### config.mk
export PLATFORM = ihp-sg13g2
export DESIGN_NAME = hop_kernel_seq
export DESIGN_NICKNAME = d
export VERILOG_FILES = /design/src/rtl/hop_kernel_seq.sv
export SDC_FILE = /design/constraint.sdc
export NUM_CORES = 1
export LEC_CHECK = 0
export ABC_AREA = 0
export BUFFER_PORTS_ARGS = -buffer_cell sg13g2_buf_2
export CORE_MARGIN = 22
export CORE_UTILIZATION = 55
export CTS_BUF_LIST = sg13g2_buf_4
export DETAILED_ROUTE_END_ITERATION = 8
export GPL_TIMING_DRIVEN = 0
export PLACE_DENSITY = 0.77
export SETUP_SLACK_MARGIN = 0.1
export SLEW_MARGIN = 20
export SYNTH_ARGS = -nofsm -noshare
export SYNTH_HDL_FRONTEND = slang
export SYNTH_SLANG_ARGS = --single-unit
### constraint.sdc
create_clock -name divffclk -period 5.22 [get_ports divffclk]
set_input_delay 1.044 -clock divffclk [delete_from_list [all_inputs] [get_ports divffclk]]
set_output_delay 1.044 -clock divffclk [all_outputs]
set_load 0.02 [all_outputs]
### src/rtl/hop_kernel_seq.sv
// Sequential hop-selection kernel: basic hop via permutation plus iterative mod, then AFH remap by live map scan.
// Latency 4+n79 cycles when the basic channel is used, 6+n79+nN+p when remapped; start is ignored while busy.
module hop_kernel_seq #(
  parameter int NUM_CH = 79,
  parameter int CH_W   = 7
) (
  input  logic              divffclk,
  input  logic              rstz,
  input  logic              start,
  input  logic              abort,
  input  logic [4:0]        X,
  input  logic [4:0]        A,
  input  logic [4:0]        C,
  input  logic [3:0]        B,
  input  logic [8:0]        D,
  input  logic [6:0]        E,
  input  logic [6:0]        F,
  input  logic [6:0]        Fprime,
  input  logic              Y1,
  input  logic [5:0]        Y2,
  input  logic [NUM_CH-1:0] afh_map,
  input  logic [6:0]        afh_modN,
  output logic              busy,
  output logic              done,
  output logic [CH_W-1:0]   fk,
  output logic              remapped,
  output logic              err
);

  localparam int SW = 9;
  localparam logic [SW-1:0]   N79      = SW'(NUM_CH);
  localparam logic [CH_W-1:0] HALF_C   = CH_W'((NUM_CH + 1) / 2);
  localparam logic [CH_W-1:0] LAST_POS = CH_W'(NUM_CH - 1);

  typedef enum logic [2:0] {
    S_IDLE, S_PERM, S_MOD79, S_CHK, S_MODN, S_SCAN, S_DONE
  } state_t;

  state_t state, state_nxt;

  logic [4:0]        x_q, a_q, c_q;
  logic [3:0]        b_q;
  logic [8:0]        d_q;
  logic [6:0]        e_q, f_q, fp_q, modn_q;
  logic              y1_q;
  logic [5:0]        y2_q;
  logic [NUM_CH-1:0] map_q;

  logic [SW-1:0]     s79, sn;
  logic [CH_W-1:0]   pos, cnt;

  logic [4:0]        z, zp;
  logic [SW-1:0]     sum79, sumn, nq;
  logic [CH_W-1:0]   ch_chk, ch_scan;
  logic              used_chk, used_scan, hit;

  logic              res_set, res_rm, res_err;
  logic [CH_W-1:0]   res_fk;

  function automatic logic [4:0] bfly(input logic [4:0] v, input logic en,
                                      input logic [2:0] i, input logic [2:0] j);
    logic [4:0] r;
    r = v;
    if (en) begin
      r[i] = v[j];
      r[j] = v[i];
    end
    return r;
  endfunction

  // Seven butterfly stages, P13/P12 first through P1/P0 last.
  function automatic logic [4:0] perm5(input logic [4:0] zin, input logic [13:0] p);
    logic [4:0] v;
    v = zin;
    v = bfly(v, p[13], 3'd1, 3'd2);
    v = bfly(v, p[12], 3'd0, 3'd3);
    v = bfly(v, p[11], 3'd1, 3'd3);
    v = bfly(v, p[10], 3'd2, 3'd4);
    v = bfly(v, p[9],  3'd0, 3'd3);
    v = bfly(v, p[8],  3'd1, 3'd4);
    v = bfly(v, p[7],  3'd3, 3'd4);
    v = bfly(v, p[6],  3'd0, 3'd2);
    v = bfly(v, p[5],  3'd1, 3'd3);
    v = bfly(v, p[4],  3'd0, 3'd4);
    v = bfly(v, p[3],  3'd3, 3'd4);
    v = bfly(v, p[2],  3'd1, 3'd2);
    v = bfly(v, p[1],  3'd2, 3'd3);
    v = bfly(v, p[0],  3'd0, 3'd1);
    return v;
  endfunction

  // Even channels first, then odd: index i -> RF channel.
  function automatic logic [CH_W-1:0] bmap(input logic [CH_W-1:0] i);
    logic [CH_W-1:0] dlt;
    if (i < HALF_C) begin
      return {i[CH_W-2:0], 1'b0};
    end
    dlt = i - HALF_C;
    return {dlt[CH_W-2:0], 1'b1};
  endfunction

  always_comb begin
    z         = (x_q + a_q) ^ {1'b0, b_q};
    zp        = perm5(z, {c_q ^ {5{y1_q}}, d_q});
    sum79     = SW'(e_q) + SW'(f_q)  + SW'(zp) + SW'(y2_q);
    sumn      = SW'(e_q) + SW'(fp_q) + SW'(zp) + SW'(y2_q);
    nq        = SW'(modn_q);
    ch_chk    = bmap(s79[CH_W-1:0]);
    used_chk  = map_q[ch_chk];
    ch_scan   = bmap(pos);
    used_scan = map_q[ch_scan];
    hit       = used_scan && (SW'(cnt) == sn);
  end

  always_comb begin
    state_nxt = state;
    res_set   = 1'b0;
    res_fk    = '0;
    res_rm    = 1'b0;
    res_err   = 1'b0;
    case (state)
      S_IDLE:  if (start) state_nxt = S_PERM;
      S_PERM:  state_nxt = S_MOD79;
      S_MOD79: if (s79 < N79) state_nxt = S_CHK;
      S_CHK: begin
        if (used_chk) begin
          state_nxt = S_DONE;
          res_set   = 1'b1;
          res_fk    = ch_chk;
        end else begin
          state_nxt = S_MODN;
        end
      end
      S_MODN: begin
        if (modn_q == '0) begin
          state_nxt = S_DONE;
          res_set   = 1'b1;
          res_err   = 1'b1;
        end else if (sn < nq) begin
          state_nxt = S_SCAN;
        end
      end
      S_SCAN: begin
        if (hit) begin
          state_nxt = S_DONE;
          res_set   = 1'b1;
          res_fk    = ch_scan;
          res_rm    = 1'b1;
        end else if (pos == LAST_POS) begin
          state_nxt = S_DONE;
          res_set   = 1'b1;
          res_err   = 1'b1;
        end
      end
      S_DONE:  state_nxt = S_IDLE;
      default: state_nxt = S_IDLE;
    endcase
    if (abort) begin
      state_nxt = S_IDLE;
      res_set   = 1'b0;
    end
  end

  always_ff @(posedge divffclk or negedge rstz) begin
    if (!rstz) state <= S_IDLE;
    else       state <= state_nxt;
  end

  always_ff @(posedge divffclk or negedge rstz) begin
    if (!rstz) begin
      x_q    <= '0;
      a_q    <= '0;
      c_q    <= '0;
      b_q    <= '0;
      d_q    <= '0;
      e_q    <= '0;
      f_q    <= '0;
      fp_q   <= '0;
      y1_q   <= 1'b0;
      y2_q   <= '0;
      map_q  <= '0;
      modn_q <= '0;
      s79    <= '0;
      sn     <= '0;
      pos    <= '0;
      cnt    <= '0;
    end else begin
      case (state)
        S_IDLE: begin
          if (start) begin
            x_q    <= X;
            a_q    <= A;
            c_q    <= C;
            b_q    <= B;
            d_q    <= D;
            e_q    <= E;
            f_q    <= F;
            fp_q   <= Fprime;
            y1_q   <= Y1;
            y2_q   <= Y2;
            map_q  <= afh_map;
            modn_q <= afh_modN;
          end
        end
        S_PERM: begin
          s79 <= sum79;
          sn  <= sumn;
        end
        S_MOD79: if (s79 >= N79) s79 <= s79 - N79;
        S_CHK: begin
          pos <= '0;
          cnt <= '0;
        end
        S_MODN: if (modn_q != '0 && sn >= nq) sn <= sn - nq;
        S_SCAN: begin
          pos <= pos + CH_W'(1);
          if (used_scan) cnt <= cnt + CH_W'(1);
        end
        default: ;
      endcase
    end
  end

  // Results only move on a completed request; abort leaves the previous ones visible.
  always_ff @(posedge divffclk or negedge rstz) begin
    if (!rstz) begin
      fk       <= '0;
      remapped <= 1'b0;
      err      <= 1'b0;
    end else if (res_set) begin
      fk       <= res_fk;
      remapped <= res_rm;
      err      <= res_err;
    end
  end

  assign busy = (state != S_IDLE);
  assign done = (state == S_DONE);

endmodule

# [Word level (Yosys, flattened, before mapping)]
# Index checks and enable logic that the tools add are counted.
[classes] mul=0 reduce_logical=14 mux=61 n_eq_ne=15 div=0 n_lt_le_gt_ge=8 n_bitwise=2 add_sub_neg=13 shifts=0
[op_table] cell="$mux W7" count=7
[op_table] cell="$pmux W7 S2" count=3
[op_table] cell="$pmux W9 S2" count=2
[op_table] cell="$mux W1" count=28
[op_table] cell="$mux W3" count=7
[op_table] cell="$add A8 B5 Y9" count=2
[op_table] cell="$add A9 B6 Y9" count=2
[op_table] cell="$mux W9" count=2
[op_table] cell="$pmux W3 S6" count=1
[op_table] cell="$add A7 B7 Y8" count=2
[op_table] cell="$lt A7 B8 Y1 const B" count=2
[op_table] cell="$add A7 B1 Y7 const B" count=2
[op_table] cell="$bmux W1 S7" count=2
[op_table] cell="$lt A7 B6 Y1 const B" count=2
[op_table] cell="$mux W2" count=7
[op_table] cell="$sub A6 B6 Y6 const B" count=2
[op_table] cell="$eq A3 B3 Y1 const B" count=3
[op_table] cell="$eq A7 B9 Y1" count=1
[op_table] cell="$ge A9 B7 Y1" count=1
[op_table] cell="$ge A9 B7 Y1 const B" count=1
[op_table] cell="$lt A9 B7 Y1" count=1
[op_table] cell="$lt A9 B7 Y1 const B" count=1
[op_table] cell="$sub A9 B7 Y9" count=1
[op_table] cell="$sub A9 B7 Y9 const B" count=1
[op_table] cell="other kinds (19)" count=30
[totals] rom_bits=0 out_inout_bits=11 ramBits=0 ff_bits=186 latch_bits=0 memories=0 word_cells=133

# [Logic depth before layout (Yosys ltp)]
# Gate-level depths: netlist of run 1.
[logic_depth] depth_word=12 mapped_depth=23 ltp_nobuf=17

# [Least setup slack after synthesis of run 1]
# No wires, ideal clock.
[synth_path] path_type="flip-flop to flip-flop" startpoint="reg x_q[0]" endpoint="reg sn[5]" t_arrival_ns=2.629 stages_incl_launch_ff=21 n_path_buf=3 path_slack_ns=2.468 period_less_slack_ns=2.752 cell_sequence="dfrbpq_1 > buf_8 > and2_1 > xnor2_1 > mux2_1 > a221oi_1 > a221oi_1 > buf_2 > or2_1 > a221oi_1 > or2_1 > buf_4 > nand2_1 > mux2_1 > nand4_1 > a21oi_1 > a22oi_1 > o21ai_1 > and2_1 > xnor2_1 > o21ai_1"
[synth_via] elab_chain_cells=12 elab_cells_between_ends=27
[synth_lines] element="start: declaration" line="41" source="logic [4:0] x_q, a_q, c_q;"
[synth_lines] element="start signal: assignment" line="171" source="x_q <= '0;"
[synth_lines] element="start signal: assignment" line="191" source="x_q <= X;"
[synth_lines] element="$add A5 B5 Y5 (*)" line="103" source="z = (x_q + a_q) ^ {1'b0, b_q};"
[synth_lines] element="$xor A5 B4 Y5 (*)" line="103"
[synth_lines] element="$mux W1 or $mux W2 (tied branches)" line="64" source="if (en) begin"
[synth_lines] element="$mux W1 (2 in series)" line="64"
[synth_lines] element="$mux W2 or $mux W1 (tied branches)" line="64"
[synth_lines] element="$mux W1" line="64"
[synth_lines] element="$mux W2 (2 in series)" line="64"
[synth_lines] element="$add A8 B5 Y9 (*)" line="106" source="sumn = SW'(e_q) + SW'(fp_q) + SW'(zp) + SW'(y2_q);"
[synth_lines] element="$add A9 B6 Y9 (*)" line="106"
[synth_lines] element="$pmux W9 S2 (*)" line="188" source="case (state)"
[synth_lines] element="end signal: assignment" line="207" source="sn <= sumn;"
[synth_lines] element="end signal: assignment" line="214" source="S_MODN: if (modn_q != '0 && sn >= nq) sn <= sn - nq;"
[synth_lines] element="end: declaration" line="49" source="logic [SW-1:0] s79, sn;"
# Every way passes the cells marked *; elsewhere a longest branch is shown, timed or not.
# A chain may end at the register's enable or synchronous reset.

# [Worst setup path after layout of run 1]
[layout_path] startpoint="reg pos[1]" endpoint="reg err"
[layout_via] elab_chain_cells=9 elab_cells_between_ends=15
[layout_lines] element="start: declaration" line="50" source="logic [CH_W-1:0] pos, cnt;"
[layout_lines] element="start signal: assignment" line="216" source="pos <= pos + CH_W'(1);"
[layout_lines] element="$lt A7 B6 Y1" line="95" source="if (i < HALF_C) begin"
[layout_lines] element="$mux W1" line="95"
[layout_lines] element="$mux W7" line="98" source="dlt = i - HALF_C;"
[layout_lines] element="$bmux W1 S7" line="111" source="used_scan = map_q[ch_scan];"
[layout_lines] element="$mux W1 (not written as such)" line="111"
[layout_lines] element="$logic_and A1 B1 Y1" line="112" source="hit = used_scan && (SW'(cnt) == sn);"
[layout_lines] element="$mux W1" line="144" source="if (hit) begin"
[layout_lines] element="$pmux W1 S3" line="121" source="case (state)"
[layout_lines] element="$mux W1" line="158" source="if (abort) begin"
[layout_lines] element="end signal: assignment" line="233" source="err <= res_err;"
[layout_lines] element="end: declaration" line="27" source="output logic err"
# Several ways; a longest one is shown, not always the timed one. The select of a mux whose other input is x is not followed.

==> impl_results.rst, run 1 <==
.. list-table::
   :header-rows: 1

   * - Metric
     - Value
   * - Synthesized net count
     - between 1000 and 1500
   * - Final routed wirelength across all metal layers
     - 47700 um
   * - Synthesized instance count
     - 1309
   * - Relative area change from synthesis to final layout
     - 12.4%
   * - Count of routing violations after the opening detailed-route iteration
     - 570
   * - Data required time at the worst endpoint
     - approximately 5.5 ns
   * - Critical-path maximum fanout
     - 8
   * - Number of antenna violations at the first check in global routing
     - 0
   * - First element of the critical path
     - pos[1]$_DFFE_PN0P_
   * - Category of the worst setup path launch point
     - flop
   * - Pins over their fanout limit
     - 1
   * - Fraction of final layout cells with drive strength greater than 1
     - 0.150
   * - Top flip-flop cell by instance count after synthesis
     - dfrbpq_1
   * - Die extent in x
     - ~250 um
   * - Clock tree from TritonCTS
     - built
   * - Via density per instance
     - 6.59
   * - Maximum number of pins on one net before global-route repair
     - 17
   * - Global routing usage summed across all routing layers
     - 0.102
   * - Mapped Area
     - 0.0224 sq mm
   * - Clock-pin slew on the worst setup and hold paths
     - 0.05 ns
   * - Reg area
     - between 0.009 and 0.01 sq mm
   * - Metal4 wire len
     - ~1400 um
   * - Average cell area after synthesis
     - 17.1 sq um
   * - Critical path capture point type
     - flop
   * - Type of the worst min-delay path
     - reg -> reg
   * - Number of input and output port buffers inserted
     - 155
   * - Count of filler cells inserted in the layout
     - 2047
   * - Post-Layout Inst Area
     - 0.0252 sq mm
   * - Vias in the first global route
     - around 11000
   * - Synth warnings
     - 1
   * - Startpoint of the worst register-to-register path
     - pos[1]$_DFFE_PN0P_
   * - Clock net sink count
     - 186
   * - Hold bufs inserted after CTS
     - 0
   * - Detailed-placement wirelength estimate
     - 38400 um
   * - Portion of the post-synthesis area used by sequential elements
     - 0.406
   * - Final weighted congestion in routability-driven placement
     - 0.548
   * - DRC errors left
     - 0
   * - Congestion Overflow GR
     - 0
   * - Setup-violating endpoint count in the final report
     - 0
   * - Critical Path AT
     - 3.77 ns
   * - Relative slew slack
     - 0.823
   * - Post-synthesis cell type with the largest combined area
     - dfrbpq_1
   * - Distinct cell type count of the synthesized netlist
     - 37
   * - Initial core utilization
     - 0.556
   * - Maximum clock frequency
     - 288 MHz
   * - Most area-consuming cells after synthesis
     - dfrbpq_1 41%, mux2_1 13%, mux4_1 7.1%, xnor2_1 4.3%, nor2_1 3.6%
   * - Core Area
     - 0.0404 sq mm
   * - Violations in the final reports
     - max-fanout violations
   * - Tap Cells
     - 0
   * - First-pass iteration count of the detailed router
     - 5
   * - Placed inst area
     - 0.0245 sq mm
   * - Top-area cell type share of the netlist area
     - 0.406
   * - Tightest Pin Transition
     - 0.444 ns
   * - Final worst path period share
     - 0.666
   * - Fin nets
     - 1747
   * - Metal3 WL post-DR
     - around 22000 um
   * - Average detailed-routed wire length per instance
     - approximately 30 um
   * - Setup Fix Bufs, Post-CTS
     - 0
   * - # IOs
     - ~160
   * - Worst hold slack across all endpoints
     - 0.302 ns
   * - Time the worst path needs with I/O delays and setup
     - 3.48 ns
   * - Hold_sp
     - fk[0]$_DFFE_PN0P_
   * - TritonCTS buffer count
     - 49
   * - Number of inserted diodes
     - 0
   * - Cell row count
     - 53
   * - Most frequent cells after synthesis
     - 186 x dfrbpq_1, 161 x mux2_1, 110 x nor2_1
   * - Setup repair after global routing missed its margin
     - no
   * - Area enclosed by the die boundary
     - 0.0605 sq mm
   * - Root Buffer
     - buf_4
   * - Leading cell type by number of instances after synthesis
     - dfrbpq_1
   * - Status
     - complete, but fails checks
   * - Max-capacitance violation count
     - 0
   * - Worst setup skew after layout
     - 0.0140 ns
   * - Die span in y
     - 246 um
   * - Critical path start-end classification
     - reg -> reg
   * - Hold Fails Final Rpt
     - 0
   * - Clock latency of the later-clocked register in the worst-skew pair
     - 0.41 ns
   * - Multi-input gate area
     - 0.0121 sq mm
   * - CTS resizes
     - 0
   * - Wire length of the first global-routing pass
     - 73600 um
   * - Total count of max-transition violations in the final report
     - 0
   * - Wire length on Metal2
     - around 24000 um
   * - Final-layout setup total negative slack
     - 0 ns
   * - # H-tree levels
     - 5
   * - Buffer depth of the longest clock path
     - 3
   * - Number of register bits inferred by synthesis
     - 186
   * - Via Count
     - between 10000 and 15000
   * - Remaining number of nets flagged by the antenna check after routing
     - 0
## state kept, by name, indices dropped and copies added, names as in the netlist
signal / count
y2_q: 6
fk: 7
remapped: 1
state: 3
a_q: 5
modn_q: 7
x_q: 5
map_q: 79
c_q: 5
b_q: 4
cnt: 7
pos: 7
fp_q: 7
e_q: 7
d_q: 9
err: 1
y1_q: 1
f_q: 7
s79: 9
sn: 9
## cells by family (layout without fill, tap and decap cells)
group,count (synthesis),count (layout),share of synthesized area
DFF,186,186,0.406
muxes,204,204,0.202
AOI/OAI and AO/OA,255,255,0.117
and+or+nand+nor,414,414,0.160
xor gates and xnor gates,90,90,0.0582
buffers and inverters,160,456,0.0567
## metrics by stage
stage	util	instances	setup WS [ns]
after floorplan	-	1309	2.47
after global placement	0.591	1464	1.63
after detailed placement	0.606	1550	1.82
after CTS	0.624	1605	1.78
after global routing	0.624	1605	1.52
final	0.624	1605	1.74
## layer usage
layer | share of wire | vias up | global-route usage
Metal1 | - | 5420 | -
Metal2 | 0.51 | 4862 | 0.248
Metal3 | 0.46 | 298 | 0.169
Metal4 | 0.030 | 2 | 0.000572
Metal5 | 0.00017 | - | 0
## cells in the final DEF (no fill, tap or decap), types with 25 or more instances in the layout
master,synthesis,layout
a21oi_1,79,79
nand2_1,84,84
o21ai_1,85,85
nand3_1,33,33
buf_2,14,169
xnor2_1,66,66
nand2b_1,25,25
buf_4,8,57
buf_1,82,168
a221oi_1,26,26
dfrbpq_1,186,186
mux4_1,42,42
a22oi_1,40,40
mux2_1,161,161
inv_1,48,54
nor2_1,110,110
and2_1,36,36
## area by class of cell
type,instances,area share
flip-flops and latches,186,0.361
multi-input cells,963,0.478
repair buffers,241,0.0805
clock inverters,6,0.00129
clock buffers,49,0.0282
inverters,49,0.0106
plain buffers,111,0.0398
## worst paths after layout
check | to | slack [ns] | cells past startpoint
hold / removal | fk[0]$_DFFE_PN0P_ | 0.30 | 2
hold reg to reg | fk[0]$_DFFE_PN0P_ | 0.30 | 2
min in group asynchronous | b_q[1]$_DFFE_PN0P_ | 1.21 | 3
setup / recovery | err$_DFFE_PN0P_ | 1.74 | 19
setup reg to reg | err$_DFFE_PN0P_ | 1.74 | 19
max in group asynchronous | map_q[63]$_DFFE_PN0P_ | 3.11 | 6
## worst max-delay path, cell delays in order, from the launching register on
cell and delay (ns):
dfrbpq_1 0.18, buf_1 0.10, buf_1 0.32, buf_1 0.21, buf_1 0.35, buf_1 0.19
buf_1 0.25, mux4_1 0.30, mux2_1 0.13, a22oi_1 0.09, nand2b_1 0.10, nand3_1 0.18
nand3b_1 0.15, or3_1 0.11, buf_1 0.09, buf_1 0.19, and2_1 0.13, buf_1 0.13
a21oi_1 0.06, a21o_1 0.11
Power of run 1 is not shown: default switching activity piles up to over one toggle a cycle in this logic, so the estimate is an artifact.
==> run 2, diff against run 1 <==
ABC_AREA = 1   (was 0)
PLACE_DENSITY = 0.78   (was 0.77)
clock period = 3.2 ns   (was 5.22 ns; I/O delays follow)
==> impl_results.rst, run 2 <==
.. list-table::
   :header-rows: 1

   * - Metric
     - Value
   * - Status
     - complete, but fails checks
   * - Violations in the final reports
     - max-fanout violations
   * - Setup repair after global routing missed its margin
     - no
   * - Remaining number of nets flagged by the antenna check after routing
     - 0 (unchanged)
   * - Buffer depth of the longest clock path
     - 3 (unchanged)
   * - Root Buffer
     - buf_4
   * - Most common cell after layout, fill and taps aside
     - dfrbpq_1
   * - Final-layout setup total negative slack
     - 0 ns (unchanged)
   * - Via Count
     - 10500 (-1.0%)
   * - Synthesized net count
     - 1485 (+2.1%)
   * - Congestion Overflow GR
     - 0 (unchanged)
   * - Setup-violating endpoint count in the final report
     - 0 (unchanged)
   * - Hold bufs inserted after CTS
     - 0 (unchanged)
   * - Number of register bits inferred by synthesis
     - 186 (unchanged)
   * - Vias in the first global route
     - 10200 (-6.3%)
   * - Core Area
     - 0.0358 sq mm (-11%)
   * - Type of the worst min-delay path
     - reg -> reg
   * - Detailed-placement wirelength estimate
     - 37700 um (-1.7%)
   * - Metal3 track demand over resource in global routing
     - 0.171 (+0.00211)
   * - Most utilized layer in the global route result
     - Metal2
   * - Number of input and output port buffers inserted
     - 156 (+0.65%)
   * - Post-Layout Inst Area
     - 0.0227 sq mm (-10%)
   * - Number of inserted diodes
     - 0 (unchanged)
   * - Mapped Area
     - 0.0199 sq mm (-11%)
   * - Post-synthesis cell type with the largest combined area
     - dfrbpq_1
   * - DRC errors left
     - 0 (unchanged)
   * - # IOs
     - 157 (unchanged)
   * - Worst setup skew after layout
     - 0.0187 ns (+0.00473 ns)
   * - Clock net sink count
     - 186 (unchanged)
   * - Time the worst path needs with I/O delays and setup
     - 2.84 ns (-0.635 ns)
   * - Worst setup slack after layout
     - 0.359 ns (-1.39 ns)
   * - Synth warnings
     - 1 (unchanged)
   * - Final worst path period share
     - 0.888 (+0.222)
   * - Distinct cell type count of the synthesized netlist
     - 29 (-22%)
   * - Maximum number of pins on one net before global-route repair
     - 17 (unchanged)
   * - Die span in y
     - 234 um (-4.9%)
   * - Category of the worst setup path launch point
     - flop
   * - Fin nets
     - 1774 (+1.5%)
   * - Relative area change from synthesis to final layout
     - 14.0%
   * - Fraction of final layout cells with drive strength greater than 1
     - 0.154 (+0.00364)
   * - Clock tree from TritonCTS
     - built
   * - Tightest Pin Transition
     - 0.555 ns (+0.112 ns)
   * - Relative slew slack
     - 0.779 (-0.0445)
   * - Grt Metal4 use
     - 0.00321 (+0.00264)
   * - Final weighted congestion in routability-driven placement
     - 0.538 (-1.8%)
   * - Clock-pin slew on the worst setup and hold paths
     - 0.04 ns (about the same)
   * - Critical Path AT
     - 3.12 ns (-0.65 ns)
   * - Pins over their fanout limit
     - 1 (unchanged)
   * - Max FFs per register
     - 79 (unchanged)
   * - Max-capacitance violation count
     - 0 (unchanged)
   * - Average detailed-routed wire length per instance
     - 28.4 um (-4.2%)
   * - # H-tree levels
     - 5 (unchanged)
   * - Most frequent cells after synthesis
     - 186 x dfrbpq_1, 148 x nand2_1, 147 x inv_1
   * - Total count of max-transition violations in the final report
     - 0 (unchanged)
   * - Critical-path maximum fanout
     - 8 (unchanged)
   * - Critical path capture point type
     - flop
   * - TritonCTS buffer count
     - 49 (unchanged)
   * - Inst Count DP
     - 1576 (+1.7%)
   * - Wire length on Metal2
     - 23500 um (-3.8%)
   * - Largest register by flop count
     - map_q
   * - Portion of the post-synthesis area used by sequential elements
     - 0.459 (+0.0526)
   * - Leading cell type by number of instances after synthesis
     - dfrbpq_1
   * - Average cell area after synthesis
     - 14.8 sq um (-13%)
   * - Hold Fails Final Rpt
     - 0 (unchanged)
   * - Data required time at the worst endpoint
     - 3.47 ns (-2.04 ns)
   * - Final routed wirelength across all metal layers
     - 46400 um (-2.6%)
   * - Cell row count
     - 50 (-5.7%)
   * - Top-area cell type share of the netlist area
     - 0.459 (+0.0526)
   * - Most area-consuming cells after synthesis
     - dfrbpq_1 46%, mux2_1 7.5%, a21oi_1 5.7%, nand2_1 5.4%, nand3_1 5.1%
   * - Synthesized instance count
     - 1339 (+2.3%)
   * - Die extent in x
     - 234 um (-4.9%)
   * - Tap Cells
     - 0 (unchanged)
   * - Clock latency of the later-clocked register in the worst-skew pair
     - 0.41 ns (about the same)
   * - Area enclosed by the die boundary
     - 0.0548 sq mm (-9.5%)
   * - Critical path start-end classification
     - reg -> reg
   * - Via density per instance
     - 6.42 (-2.7%)
   * - Placed inst area
     - 0.0219 sq mm (-11%)
   * - Routing usage on Metal2
     - 0.283 (+0.0349)
   * - Worst slack at placement
     - 0.309 ns (-1.51 ns)
   * - Metal3 WL post-DR
     - 20000 um (-8.2%)
   * - Top flip-flop cell by instance count after synthesis
     - dfrbpq_1
   * - Number of antenna violations at the first check in global routing
     - 0 (unchanged)
   * - Highest-count cells in the layout ignoring fill and taps
     - 186 x dfrbpq_1, 162 x buf_2, 153 x inv_1
   * - Initial core utilization
     - 0.555 (-0.00122)
   * - Count of routing violations after the opening detailed-route iteration
     - 751 (+32%)
   * - Layout Cells excl Fill
     - 1632 (+1.7%)
   * - First-pass iteration count of the detailed router
     - 5 (unchanged)
   * - Wire length of the first global-routing pass
     - 70400 um (-4.4%)
   * - Global routing usage summed across all routing layers
     - 0.111 (+0.00894)
   * - Maximum clock frequency
     - 352 MHz (+22%)
   * - Metal4 wire len
     - 2690 um (+91%)
-- run 2: changes by cell type in the layout (fill, tap and decap cells not counted), sizes merged, moves of 33 or more --
cell / delta
buf: -49
a21oi: +46
and2: -33
mux4: -42
mux2: -80
inv: +98
a22oi: +42
nand2: +94
nand3: +78
-- run 2: kinds of logic after synthesis --
kind of cell / synth area share
AND/OR/NAND/NOR: 0.205
AO/OA/AOI/OAI: 0.141
buffers and inverters: 0.0643
flip-flops: 0.459
multiplexers: 0.0749
XOR/XNOR: 0.0563
-- run 2: worst paths after layout --
kind / from / to / slack, ns / depth (start not counted)
worst min register to register: fk[2]$_DFFE_PN0P_ / fk[2]$_DFFE_PN0P_ / 0.29 / 2
max in group asynchronous: rstz / map_q[28]$_DFFE_PN0P_ / 1.72 / 5
worst min-delay path: fk[2]$_DFFE_PN0P_ / fk[2]$_DFFE_PN0P_ / 0.29 / 2
worst max register to register: pos[1]$_DFFE_PN0P_ / cnt[6]$_DFFE_PN0P_ / 0.36 / 26
worst max-delay path: pos[1]$_DFFE_PN0P_ / cnt[6]$_DFFE_PN0P_ / 0.36 / 26
min in group asynchronous: rstz / map_q[46]$_DFFE_PN0P_ / 0.77 / 3
-- run 2: cell type report --
| class | instances | area (sq um) |
|---|---|---|
| Clock inverter | 6 | 32.7 |
| Buffer | 65 | 477 |
| Inverter | 147 | 800 |
| Sequential cell | 186 | 9110 |
| Clock buffer | 49 | 711 |
| Multi-Input combinational cell | 941 | 9500 |
| Fill cell | 1880 | 13200 |
| Timing Repair Buffer | 238 | 2020 |
-- run 2: routing by layer --
layer | share of wire | vias up
Metal3 | 0.43 | 489
Metal4 | 0.058 | 28
Metal5 | 0.0043 | -
Metal1 | - | 5224
Metal2 | 0.51 | 4731
-- run 2: through the flow --
step | hold slack (ns) | util
detailed placement | 0.283 | 0.610
CTS | 0.296 | 0.631
global placement | 0.279 | 0.594
finish | 0.291 | 0.632
global route | 0.305 | 0.632
floorplan | 0.275 | -
-- run 2: worst max-delay path: stages, from the launching register on --
cell      delay [ns]
dfrbpq_1        0.17
buf_1           0.11
inv_1           0.06
nor2_1          0.05
buf_1           0.10
buf_1           0.19
buf_1           0.19
buf_1           0.21
a22oi_1         0.12
nand3_1         0.06
nand3_1         0.08
nand3_1         0.09
nand3_1         0.11
a22oi_1         0.10
o21ai_1         0.11
nand2b_1        0.13
a21o_1          0.12
inv_1           0.05
nand2_1         0.05
inv_1           0.06
nand2_1         0.07
nor2_1          0.11
nand2_1         0.08
inv_1           0.07
nand2_1         0.09
o21ai_1         0.10
a21oi_1         0.05
-- run 2: repair_timing --
item,CTS,global route
resized for setup,0,6
setup buffers,0,1
endpoints found under the setup margin,0,7
Power of run 2 is left out for the same reason.
==> run 3, diff against run 2 <==
PLACE_DENSITY = 0.75   (was 0.78)
clock period = 3.5 ns   (was 3.2 ns; I/O delays follow)
==> impl_results.rst, run 3 (synthesis gave the netlist of run 2 again) <==
.. list-table::
   :header-rows: 1

   * - Metric
     - Value
   * - Critical Path AT
     - 3.34 ns (+0.22 ns)
   * - Clock-pin slew on the worst setup and hold paths
     - 0.04 ns (about the same)
   * - Fraction of final layout cells with drive strength greater than 1
     - 0.150 (-0.00358)
   * - Root Buffer
     - buf_4
   * - Category of the worst setup path launch point
     - flop
   * - Maximum number of pins on one net before global-route repair
     - 17 (unchanged)
   * - CTS resizes
     - 0 (unchanged)
   * - Cell breakdown of the critical path
     - nor2_1 > inv_1 > a21oi_1 > inv_1 > buf_1 > buf_1 > buf_1 > buf_1 > nand2_1 > a22oi_1 > nand3_1 > nand2_1 > nand3_1 > a21oi_1 > o21ai_1 > buf_1 > nor2b_1 > nand3_1 > nand2b_1 > buf_1 > buf_1 > buf_1 > nand2_1 > o21ai_1
   * - Critical path start-end classification
     - reg -> reg
   * - Violations in the final reports
     - max-fanout violations
   * - Worst-path cell with the longest stage delay
     - buf_1
   * - Via Count
     - 10400 (-1.1%)
   * - Maximum cell stage delay along the critical path
     - 0.24 ns (+0.03 ns)
   * - Number of input and output port buffers inserted
     - 156 (unchanged)
   * - Critical-path maximum fanout
     - 8 (unchanged)
   * - Max FFs per register
     - 79 (unchanged)
   * - Worst setup slack after layout
     - 0.422 ns (+0.0635 ns)
   * - # H-tree levels
     - 5 (unchanged)
   * - Worst setup skew after layout
     - 0.0127 ns (-0.00594 ns)
   * - Wire length of the first global-routing pass
     - 70900 um (+0.74%)
   * - Relative slew slack
     - 0.778 (about the same)
   * - Initial core utilization
     - 0.555 (unchanged)
   * - First-pass iteration count of the detailed router
     - 5 (unchanged)
   * - Worst slack at placement
     - 0.555 ns (+0.247 ns)
   * - Relative area change from synthesis to final layout
     - 13.8%
   * - Final worst path period share
     - 0.879 (-0.00852)
   * - Setup-violating endpoint count in the final report
     - 0 (unchanged)
   * - Via density per instance
     - 6.35 (-1.0%)
   * - Final routed wirelength across all metal layers
     - 46700 um (+0.70%)
   * - Pins over their fanout limit
     - 1 (unchanged)
   * - Layout Cells excl Fill
     - 1631 (-0.061%)
   * - Die extent in x
     - 234 um (unchanged)
   * - Data required time at the worst endpoint
     - 3.77 ns (+0.30 ns)
   * - Inst Count DP
     - 1576 (unchanged)
   * - Fin nets
     - 1773 (-0.056%)
   * - Hold bufs inserted after CTS
     - 0 (unchanged)
   * - Die span in y
     - 234 um (unchanged)
   * - Number of inserted diodes
     - 0 (unchanged)
   * - Remaining number of nets flagged by the antenna check after routing
     - 0 (unchanged)
   * - Share of the core filled with cells
     - 0.631 (-0.000911)
   * - Clock latency of the later-clocked register in the worst-skew pair
     - 0.41 ns (about the same)
   * - Largest register by flop count
     - map_q
   * - Time the worst path needs with I/O delays and setup
     - 3.08 ns (+0.237 ns)
   * - Final weighted congestion in routability-driven placement
     - 0.537 (-0.22%)
   * - Tap Cells
     - 0 (unchanged)
   * - Count of routing violations after the opening detailed-route iteration
     - 626 (-17%)
   * - Maximum clock frequency
     - 325 MHz (-7.7%)
   * - Detailed-placement wirelength estimate
     - 37600 um (-0.29%)
   * - Setup Fix Bufs, Post-CTS
     - 0 (unchanged)
   * - Average detailed-routed wire length per instance
     - 28.7 um (+0.76%)
   * - Most repeated library cell on the critical path
     - buf_1
   * - Critical path capture point type
     - flop
   * - Core Area
     - 0.0358 sq mm (unchanged)
   * - Most common cell after layout, fill and taps aside
     - dfrbpq_1
   * - Buffer depth of the longest clock path
     - 3 (unchanged)
   * - Setup repair after global routing missed its margin
     - no
   * - Clock tree from TritonCTS
     - built
   * - DRC errors left
     - 0 (unchanged)
   * - Clock net sink count
     - 186 (unchanged)
   * - Global routing usage summed across all routing layers
     - 0.112 (+0.000669)
   * - TritonCTS buffer count
     - 49 (unchanged)
   * - Highest-count cells in the layout ignoring fill and taps
     - 186 x dfrbpq_1, 159 x buf_2, 153 x inv_1
   * - Cell row count
     - 50 (unchanged)
   * - Number of antenna violations at the first check in global routing
     - 0 (unchanged)
   * - Final-layout setup total negative slack
     - 0 ns (unchanged)
   * - # IOs
     - 157 (unchanged)
   * - Area enclosed by the die boundary
     - 0.0548 sq mm (unchanged)
   * - Vias in the first global route
     - 10300 (+1.6%)
   * - Congestion Overflow GR
     - 0 (unchanged)
   * - Type of the worst min-delay path
     - reg -> reg
   * - Status
     - complete, but fails checks
   * - Tightest Pin Transition
     - 0.556 ns (+0.000650 ns)
   * - Total count of max-transition violations in the final report
     - 0 (unchanged)
   * - Hold Fails Final Rpt
     - 0 (unchanged)
   * - Max-capacitance violation count
     - 0 (unchanged)
-- run 3: critical path, delay by kind of cell, from the launching register on --
family	cells	cell delay [ns]
compound gates	5	0.49
buf+inv	10	1.46
simple gates	9	0.78
flops	1	0.23
-- run 3: final timing paths --
check	slack (ns)	start	end	cells past startpoint
min in group asynchronous	0.88	rstz	map_q[64]$_DFFE_PN0P_	3
max	0.42	s79[4]$_DFFE_PN0P_	fk[4]$_DFFE_PN0P_	24
max reg2reg	0.42	s79[4]$_DFFE_PN0P_	fk[4]$_DFFE_PN0P_	24
max in group asynchronous	1.97	rstz	e_q[2]$_DFFE_PN0P_	5
min	0.30	fk[3]$_DFFE_PN0P_	fk[3]$_DFFE_PN0P_	2
min reg2reg	0.30	fk[3]$_DFFE_PN0P_	fk[3]$_DFFE_PN0P_	2
-- run 3: final cells by class --
type | instances | area, sq um
repair buffers | 237 | 2000
clock inverters | 6 | 32.7
flip-flops and latches | 186 | 9110
inverters | 147 | 800
multi-input cells | 941 | 9480
plain buffers | 65 | 477
fillers | 1912 | 13200
clock buffers | 49 | 711
-- run 3: routing by layer --
metal	track usage	wire length (um)
Metal5	0.000569	139
Metal4	0.00313	2150
Metal3	0.176	20700
Metal2	0.281	23800
-- run 3: per-stage QoR --
| stage | instance area [sq um] | hold WS (ns) |
|---|---|---|
| global route | 22600 | 0.317 |
| floorplan | 19900 | 0.275 |
| CTS | 22600 | 0.302 |
| detailed placement | 21900 | 0.289 |
| finish | 22600 | 0.296 |
| global placement | 21300 | 0.280 |
Power of run 3 is left out for the same reason.
